### config.mk
export PLATFORM = ihp-sg13g2
export DESIGN_NAME = id_ex_stage_flat
export DESIGN_NICKNAME = d
export VERILOG_FILES = /design/src/rtl/id_ex_stage_if.sv /design/src/rtl/id_ex_stage.sv /design/src/flat_wrapper.sv
export SDC_FILE = /design/constraint.sdc
export NUM_CORES = 1
export LEC_CHECK = 0
export ABC_AREA = 1
export BUFFER_PORTS_ARGS = -buffer_cell sg13g2_buf_4
export CORE_MARGIN = 20
export CORE_UTILIZATION = 50
export CTS_CLUSTER_DIAMETER = 60
export DETAILED_ROUTE_END_ITERATION = 16
export GPL_ROUTABILITY_DRIVEN = 0
export PLACE_DENSITY = 0.86
export SYNTH_ARGS = -nofsm -noshare
export SYNTH_HDL_FRONTEND = slang
export SYNTH_SLANG_ARGS = --single-unit
### constraint.sdc
create_clock -name clk_i -period 2.55 [get_ports clk_i]
set_clock_uncertainty 0.15 [all_clocks]
set_input_delay 0.1275 -clock clk_i [delete_from_list [all_inputs] [get_ports clk_i]]
set_output_delay 0.1275 -clock clk_i [all_outputs]
set_load 0.02 [all_outputs]
### src/rtl/id_ex_stage_if.sv
// rtl/id_ex_stage_if.sv - decode-side bundle and ID/EX register outputs
interface id_ex_stage_if #(
  parameter int DATA_W = 32,
  parameter int REG_W  = 5,
  parameter int CNT_W  = 16
);
  logic [1:0]        PC_ctrl_i;
  logic [4:0]        EX_ctrl_i;
  logic [1:0]        MEM_ctrl_i;
  logic [1:0]        WB_ctrl_i;
  logic [DATA_W-1:0] rs_data_i;
  logic [DATA_W-1:0] rt_data_i;
  logic [DATA_W-1:0] imm_i;
  logic [REG_W-1:0]  rs_i;
  logic [REG_W-1:0]  rt_i;
  logic [REG_W-1:0]  rd_i;

  logic              pc_write_o;
  logic              ifid_write_o;
  logic              ifid_flush_o;
  logic [4:0]        EX_ctrl_o;
  logic [1:0]        MEM_ctrl_o;
  logic [1:0]        WB_ctrl_o;
  logic [DATA_W-1:0] rs_data_o;
  logic [DATA_W-1:0] rt_data_o;
  logic [DATA_W-1:0] imm_o;
  logic [REG_W-1:0]  rs_o;
  logic [REG_W-1:0]  rt_o;
  logic [REG_W-1:0]  wr_reg_o;
  logic [CNT_W-1:0]  stall_cnt_o;

  // decode stage: drives the ID bundle, consumes hold/flush and EX-side values
  modport master (
    output PC_ctrl_i, EX_ctrl_i, MEM_ctrl_i, WB_ctrl_i,
    output rs_data_i, rt_data_i, imm_i, rs_i, rt_i, rd_i,
    input  pc_write_o, ifid_write_o, ifid_flush_o,
    input  EX_ctrl_o, MEM_ctrl_o, WB_ctrl_o,
    input  rs_data_o, rt_data_o, imm_o, rs_o, rt_o, wr_reg_o, stall_cnt_o
  );

  // pipeline register itself
  modport slave (
    input  PC_ctrl_i, EX_ctrl_i, MEM_ctrl_i, WB_ctrl_i,
    input  rs_data_i, rt_data_i, imm_i, rs_i, rt_i, rd_i,
    output pc_write_o, ifid_write_o, ifid_flush_o,
    output EX_ctrl_o, MEM_ctrl_o, WB_ctrl_o,
    output rs_data_o, rt_data_o, imm_o, rs_o, rt_o, wr_reg_o, stall_cnt_o
  );
endinterface

### src/rtl/id_ex_stage.sv
// rtl/id_ex_stage.sv - ID/EX pipeline register with load-use bubble insertion
module id_ex_stage #(
  parameter int DATA_W = 32,
  parameter int REG_W  = 5,
  parameter int CNT_W  = 16
) (
  input  logic         clk_i,
  input  logic         rst_i,
  id_ex_stage_if.slave bus
);
  localparam logic [1:0] MEM_LOAD = 2'b10;  // MEM_cs=1, MEM_we=0

  logic [4:0]        ex_q;
  logic [1:0]        mem_q;
  logic [1:0]        wb_q;
  logic [DATA_W-1:0] rs_data_q;
  logic [DATA_W-1:0] rt_data_q;
  logic [DATA_W-1:0] imm_q;
  logic [REG_W-1:0]  rs_q;
  logic [REG_W-1:0]  rt_q;
  logic [REG_W-1:0]  wr_reg_q;
  logic [CNT_W-1:0]  stall_cnt_q;
  logic              hz;
  logic              unused_pc_sel;

  // jump/branch select is consumed by the PC mux, not by this stage
  assign unused_pc_sel = bus.PC_ctrl_i[0];

  // load in EX whose destination (never $0) feeds either ID source operand
  always_comb begin
    hz = (mem_q == MEM_LOAD) && (wr_reg_q != '0) &&
         ((wr_reg_q == bus.rs_i) || (wr_reg_q == bus.rt_i));
  end

  // on a hazard, hold PC and IF/ID and defer any branch flush to the retry
  assign bus.pc_write_o   = ~hz;
  assign bus.ifid_write_o = ~hz;
  assign bus.ifid_flush_o = ~hz & bus.PC_ctrl_i[1];

  assign bus.EX_ctrl_o   = ex_q;
  assign bus.MEM_ctrl_o  = mem_q;
  assign bus.WB_ctrl_o   = wb_q;
  assign bus.rs_data_o   = rs_data_q;
  assign bus.rt_data_o   = rt_data_q;
  assign bus.imm_o       = imm_q;
  assign bus.rs_o        = rs_q;
  assign bus.rt_o        = rt_q;
  assign bus.wr_reg_o    = wr_reg_q;
  assign bus.stall_cnt_o = stall_cnt_q;

  // latch the ID bundle; a hazard replaces the control fields with a NOP bubble
  always_ff @(posedge clk_i) begin
    if (rst_i) begin
      ex_q        <= '0;
      mem_q       <= '0;
      wb_q        <= '0;
      rs_data_q   <= '0;
      rt_data_q   <= '0;
      imm_q       <= '0;
      rs_q        <= '0;
      rt_q        <= '0;
      wr_reg_q    <= '0;
      stall_cnt_q <= '0;
    end else begin
      ex_q      <= hz ? 5'b0 : bus.EX_ctrl_i;
      mem_q     <= hz ? 2'b0 : bus.MEM_ctrl_i;
      wb_q      <= hz ? 2'b0 : bus.WB_ctrl_i;
      rs_data_q <= bus.rs_data_i;
      rt_data_q <= bus.rt_data_i;
      imm_q     <= bus.imm_i;
      rs_q      <= bus.rs_i;
      rt_q      <= bus.rt_i;
      wr_reg_q  <= bus.EX_ctrl_i[0] ? bus.rd_i : bus.rt_i;
      if (hz && (stall_cnt_q != {CNT_W{1'b1}})) begin
        stall_cnt_q <= stall_cnt_q + 1'b1;
      end
    end
  end
endmodule

### src/flat_wrapper.sv
// flat-port wrapper written by rule: the top's interface ports become plain ports
module id_ex_stage_flat 
#(
  parameter int DATA_W = 32,
  parameter int REG_W  = 5,
  parameter int CNT_W  = 16
)
  (clk_i, rst_i, bus_PC_ctrl_i, bus_EX_ctrl_i, bus_MEM_ctrl_i, bus_WB_ctrl_i, bus_rs_data_i, bus_rt_data_i, bus_imm_i, bus_rs_i, bus_rt_i, bus_rd_i, bus_pc_write_o, bus_ifid_write_o, bus_ifid_flush_o, bus_EX_ctrl_o, bus_MEM_ctrl_o, bus_WB_ctrl_o, bus_rs_data_o, bus_rt_data_o, bus_imm_o, bus_rs_o, bus_rt_o, bus_wr_reg_o, bus_stall_cnt_o);
  id_ex_stage_if #(.DATA_W(DATA_W), .REG_W(REG_W), .CNT_W(CNT_W)) bus_i ();
  input  logic clk_i;
  input  logic rst_i;
  input wire logic [$bits(bus_i.PC_ctrl_i)-1:0] bus_PC_ctrl_i;
  input wire logic [$bits(bus_i.EX_ctrl_i)-1:0] bus_EX_ctrl_i;
  input wire logic [$bits(bus_i.MEM_ctrl_i)-1:0] bus_MEM_ctrl_i;
  input wire logic [$bits(bus_i.WB_ctrl_i)-1:0] bus_WB_ctrl_i;
  input wire logic [$bits(bus_i.rs_data_i)-1:0] bus_rs_data_i;
  input wire logic [$bits(bus_i.rt_data_i)-1:0] bus_rt_data_i;
  input wire logic [$bits(bus_i.imm_i)-1:0] bus_imm_i;
  input wire logic [$bits(bus_i.rs_i)-1:0] bus_rs_i;
  input wire logic [$bits(bus_i.rt_i)-1:0] bus_rt_i;
  input wire logic [$bits(bus_i.rd_i)-1:0] bus_rd_i;
  output wire logic [$bits(bus_i.pc_write_o)-1:0] bus_pc_write_o;
  output wire logic [$bits(bus_i.ifid_write_o)-1:0] bus_ifid_write_o;
  output wire logic [$bits(bus_i.ifid_flush_o)-1:0] bus_ifid_flush_o;
  output wire logic [$bits(bus_i.EX_ctrl_o)-1:0] bus_EX_ctrl_o;
  output wire logic [$bits(bus_i.MEM_ctrl_o)-1:0] bus_MEM_ctrl_o;
  output wire logic [$bits(bus_i.WB_ctrl_o)-1:0] bus_WB_ctrl_o;
  output wire logic [$bits(bus_i.rs_data_o)-1:0] bus_rs_data_o;
  output wire logic [$bits(bus_i.rt_data_o)-1:0] bus_rt_data_o;
  output wire logic [$bits(bus_i.imm_o)-1:0] bus_imm_o;
  output wire logic [$bits(bus_i.rs_o)-1:0] bus_rs_o;
  output wire logic [$bits(bus_i.rt_o)-1:0] bus_rt_o;
  output wire logic [$bits(bus_i.wr_reg_o)-1:0] bus_wr_reg_o;
  output wire logic [$bits(bus_i.stall_cnt_o)-1:0] bus_stall_cnt_o;
  assign bus_i.PC_ctrl_i = bus_PC_ctrl_i;
  assign bus_i.EX_ctrl_i = bus_EX_ctrl_i;
  assign bus_i.MEM_ctrl_i = bus_MEM_ctrl_i;
  assign bus_i.WB_ctrl_i = bus_WB_ctrl_i;
  assign bus_i.rs_data_i = bus_rs_data_i;
  assign bus_i.rt_data_i = bus_rt_data_i;
  assign bus_i.imm_i = bus_imm_i;
  assign bus_i.rs_i = bus_rs_i;
  assign bus_i.rt_i = bus_rt_i;
  assign bus_i.rd_i = bus_rd_i;
  assign bus_pc_write_o = bus_i.pc_write_o;
  assign bus_ifid_write_o = bus_i.ifid_write_o;
  assign bus_ifid_flush_o = bus_i.ifid_flush_o;
  assign bus_EX_ctrl_o = bus_i.EX_ctrl_o;
  assign bus_MEM_ctrl_o = bus_i.MEM_ctrl_o;
  assign bus_WB_ctrl_o = bus_i.WB_ctrl_o;
  assign bus_rs_data_o = bus_i.rs_data_o;
  assign bus_rt_data_o = bus_i.rt_data_o;
  assign bus_imm_o = bus_i.imm_o;
  assign bus_rs_o = bus_i.rs_o;
  assign bus_rt_o = bus_i.rt_o;
  assign bus_wr_reg_o = bus_i.wr_reg_o;
  assign bus_stall_cnt_o = bus_i.stall_cnt_o;
  id_ex_stage #(.DATA_W(DATA_W), .REG_W(REG_W), .CNT_W(CNT_W)) u_core (.clk_i(clk_i), .rst_i(rst_i), .bus(bus_i));
endmodule
==> flow_summary.toml, run 1 <==
[floorplan]
pin_count = 263
row_count = 34
start_util = 0.525
die_width_um = 174
die_h_um = 174

[yosys]
yosys.area.top_type = "dfrbpq_1"
yosys.cell_types.count = 24
synth_area_leaders = "dfrbpq_1 74%, nor2b_1 11%, a21oi_1 1.9%, nand2_1 1.8%, inv_1 1.6%"
ys_top_cells_by_count = "136 x dfrbpq_1, 112 x nor2b_1, 27 x inv_1, 23 x nand2_1, 20 x nor2_1"
netlist_instances = 407
ys_seq_area_frac = 0.737
yosys_register_bits = 136
synth_area_per_cell_um2 = 22.2
synth_most_common_cell = "dfrbpq_1"
synth_top_area_frac = 0.737
yosys_warnings = 1
ys.flop_type = "dfrbpq_1"
synth_area_um2 = 9040

[placed_design]
place_ws_ps = 536
port_buffers = 261
dp_hpwl_um = 18800

[outcome]
run_status = "stopped before the end"
error = "[ERROR DPL-0033] detailed placement checks failed during check placement."
haltStage = "clock tree synthesis (4_1_cts)"

[clock_network]
clockRootBuffer = "buf_4"
cts_sinks = 136
holdBufCountCts = 150
htree_levels = 5
cts_resized = 0
clockBufferDepth = 3
post-cts-setup-buffer-count = 0
numCtsBuffers = 49
stage by stage:
step | utilization | hold slack (ps) | std cells | cell area, um^2
after detailed placement | 0.804 | 131 | 809 | 13800
after floorplan | - | 67.6 | 542 | 10000
after global placement | 0.804 | 130 | 809 | 13800
cell families after synthesis:
kind of cell    synth area share
buf+inv                   0.0349
other cells             0.000803
compound gates            0.0309
flops                      0.737
xor+xnor                  0.0161
simple gates               0.180
==> inputs of run 2 (changes only) <==
--- a/config.mk
+++ b/config.mk
@@ -8,11 +8,10 @@
 export ABC_AREA = 1
 export BUFFER_PORTS_ARGS = -buffer_cell sg13g2_buf_4
 export CORE_MARGIN = 20
-export CORE_UTILIZATION = 50
-export CTS_CLUSTER_DIAMETER = 60
+export CORE_UTILIZATION = 40
 export DETAILED_ROUTE_END_ITERATION = 16
 export GPL_ROUTABILITY_DRIVEN = 0
-export PLACE_DENSITY = 0.86
+export PLACE_DENSITY_LB_ADDON = 0.15
 export SYNTH_ARGS = -nofsm -noshare
 export SYNTH_HDL_FRONTEND = slang
 export SYNTH_SLANG_ARGS = --single-unit
==> run 2 against run 1 <==
Against the previous run:
- area after synthesis stayed put
- synthesized cell count stayed put
- the flow now finishes, with violations (max-fanout violations)
==> flow_summary.toml, run 2 <==
[critical_path]
worstSetupEndpoint = "u_core.bus.stall_cnt_o[12]"
path_depth = 11
max_stage_delay_ps = 260
r2r_end = "u_core.bus.stall_cnt_o[12]"
critical_path_class = "flop to flop"
crit_chain = "nand2_2, nor3_2, nand4_1, nor3_2, nand3_1, nor3_2, nand3_1, buf_1, buf_1, nand3_1, a21oi_1"
path_buf_inv = 2
r2r-start = "u_core.bus.stall_cnt_o[1]"
path_delay_family = "simple AND/OR/NAND/NOR gates"
cp-end-kind = "flop"
start_kind = "flop"
r2r_slack_ps = 510
crit_start = "u_core.bus.stall_cnt_o[1]"
cp.required_ps = 2630
arrival_ps = 2130
cp_slowest_cell = "nand3_1"
cp_max_fo = 8
r2r_cells = 11

[timing]
tightest_slew_ps = 307
rsz0062_at_grt = "false"
maxSlewHeadroom = 0.878
fin_crit_sh = 0.800
setup_viol = 0
drv_fanout = 1
fin_crit_ps = 2040
fmax_mhz = 490
setup_tns_ps = 0
finalHoldViolCount = 0
finalMaxSlewViolations = 0

[grt]
grt_pass1_wl_um = 41300
gr-total-overflow = 0
antenna_found_initial = 0
globalRouteTotalUtil = 0.105
grt_pass1_vias = 5072
grt_max_degree = 17

[power_and_ir_drop]
power_mw = 6.23
p_int_mw = 5.19
p_comb_frac = 0.089
swShare = 0.167
switchingPower_mw = 1.04
p_seq_frac = 0.483
pwr_density_cell_nw_per_um2 = 354
clockPowerShare = 0.428
vdd_ir_drop_max_mv = 5.49
power.leakage_nw = 492

[placed_design]
port_buffers = 261
dp_hpwl_um = 18300

[yosys]
netlist_instances = 407
synth_area_um2 = 9040
ys.flop_type = "dfrbpq_1"
synth_area_leaders = "dfrbpq_1 74%, nor2b_1 11%, a21oi_1 1.9%, nand2_1 1.8%, inv_1 1.6%"
yosys_warnings = 1
synth_most_common_cell = "dfrbpq_1"
yosys.area.top_type = "dfrbpq_1"
ys_seq_area_frac = 0.737
ys_top_cells_by_count = "136 x dfrbpq_1, 112 x nor2b_1, 27 x inv_1, 23 x nand2_1, 20 x nor2_1"
synth_area_per_cell_um2 = 22.2
yosys_register_bits = 136
synth_top_area_frac = 0.737
yosys.cell_types.count = 24

[final_layout]
fillers = 761
area_growth_syn_to_layout_pct = 94.6
final_cell_mix = "261 x buf_4, 136 x dlygate4sd3_1, 136 x dfrbpq_1, 136 x tiehi, 112 x nor2b_1"
insertedDiodeCount = 0
final_common_cell = "buf_4"
nets = 1120
drive_above_1_share = 0.317

[routing]
drc = 0
post_drt_wl_per_cell_um = 28.0
wirelength_metal2_um = 16600
wl_metal4_um = 604
drtIter0Drc = 192
viasPerCell = 4.61
firstDrtPassIters = 4
dr_wl_metal3_um = 10800
wirelength_um = 28000
num_vias = 4618
route.antenna.remaining_nets = 0

[clock_network]
clockRootBuffer = "buf_8"
htree_levels = 5
cts_resized = 0
clockBufferDepth = 3
cts_tree = "built"
clock_latency_ps = 370
numCtsBuffers = 49
cts_sinks = 136
clkSlewWorstSetupHoldPaths_ps = 30

[run]
drv_cap = 0

[floorplan]
row_count = 39
die_width_um = 190
core_um2 = 22100
start_util = 0.410
pin_count = 263
n_tap_cell = 0
die_area_um2 = 36200
die_h_um = 190

[outcome]
failed_checks = "max-fanout violations"
run_status = "finished with violations"

[worst_hold_path]
worstHoldPathType = "primary input to flop"
[run 2: logic make-up after synthesis]
| group | after synthesis | synth area share |
|---|---|---|
| other | 1 | 0.000803 |
| buffers and inverters | 47 | 0.0349 |
| AOI/OAI and AO/OA | 29 | 0.0309 |
| and+or+nand+nor | 184 | 0.180 |
| DFF | 136 | 0.737 |
| xor gates and xnor gates | 10 | 0.0161 |
[run 2: tightest hold or removal path, stage by stage]
cell and delay, ps:
buf_4 60, buf_1 140, buf_1 150, nor2b_1 60
[run 2: power groups by stage]
stage          logic [mW]  registers (mW)  clock network, mW
2_1_floorplan      0.0964            3.08                  0
3_3_place_gp        0.395            3.02                  0
3_5_place_dp        0.399            3.03                  0
4_1_cts             0.538            3.01               2.67
5_1_grt             0.588            3.01               2.81
6_report            0.552            3.01               2.67
[run 2: layout make-up]
type	count	area, um^2	share of cell area
multi-input combinational	223	2060	0.117
timing repair buffer	422	6190	0.352
tie	136	987	0.0561
clock inverter	8	43.5	0.00247
sequential	136	6660	0.379
inverter	28	154	0.00876
clock buffer	49	1500	0.0855
[run 2: how the worst min path moves through the flow]
stage	start	to	slack (ps)	depth (start not counted)
6_report	rst_i	u_core.bus.imm_o[22]	80	4
5_1_grt	rst_i	u_core.bus.imm_o[31]	90	4
4_1_cts	rst_i	u_core.bus.imm_o[31]	80	4
3_5_place_dp	bus_imm_i[4]	u_core.bus.imm_o[4]	130	2
3_3_place_gp	bus_imm_i[26]	u_core.bus.imm_o[26]	130	2
2_1_floorplan	bus_EX_ctrl_i[1]	u_core.bus.EX_ctrl_o[1]	70	1
[run 2: per-layer routing]
layer / up-vias / GRT usage / part of all wire
Metal1: 2434 / - / -
Metal5: - / 0 / 0.00043
Metal2: 2094 / 0.291 / 0.59
Metal3: 88 / 0.142 / 0.38
Metal4: 2 / 0.00247 / 0.022
[run 2: what timing repair did]
item / CTS / global route
endpoints found under the hold margin: 120 / 0
hold buffers: 136 / 0
setup buffers: 0 / 0
[run 2: through the flow]
| step | hold WS (ps) | cell area [um^2] | worst slack (ps) | util | instances |
|---|---|---|---|---|---|
| 4_1_cts | 77.9 | 17600 | 500 | 0.797 | 1002 |
| 2_1_floorplan | 67.6 | 10000 | 942 | - | 542 |
| 3_5_place_dp | 132 | 13800 | 518 | 0.626 | 809 |
| 3_3_place_gp | 130 | 13800 | 566 | 0.626 | 809 |
| 6_report | 79.2 | 17600 | 509 | 0.797 | 1002 |
| 5_1_grt | 89.4 | 17600 | 267 | 0.797 | 1002 |
Power figures use the tool's default switching activity.
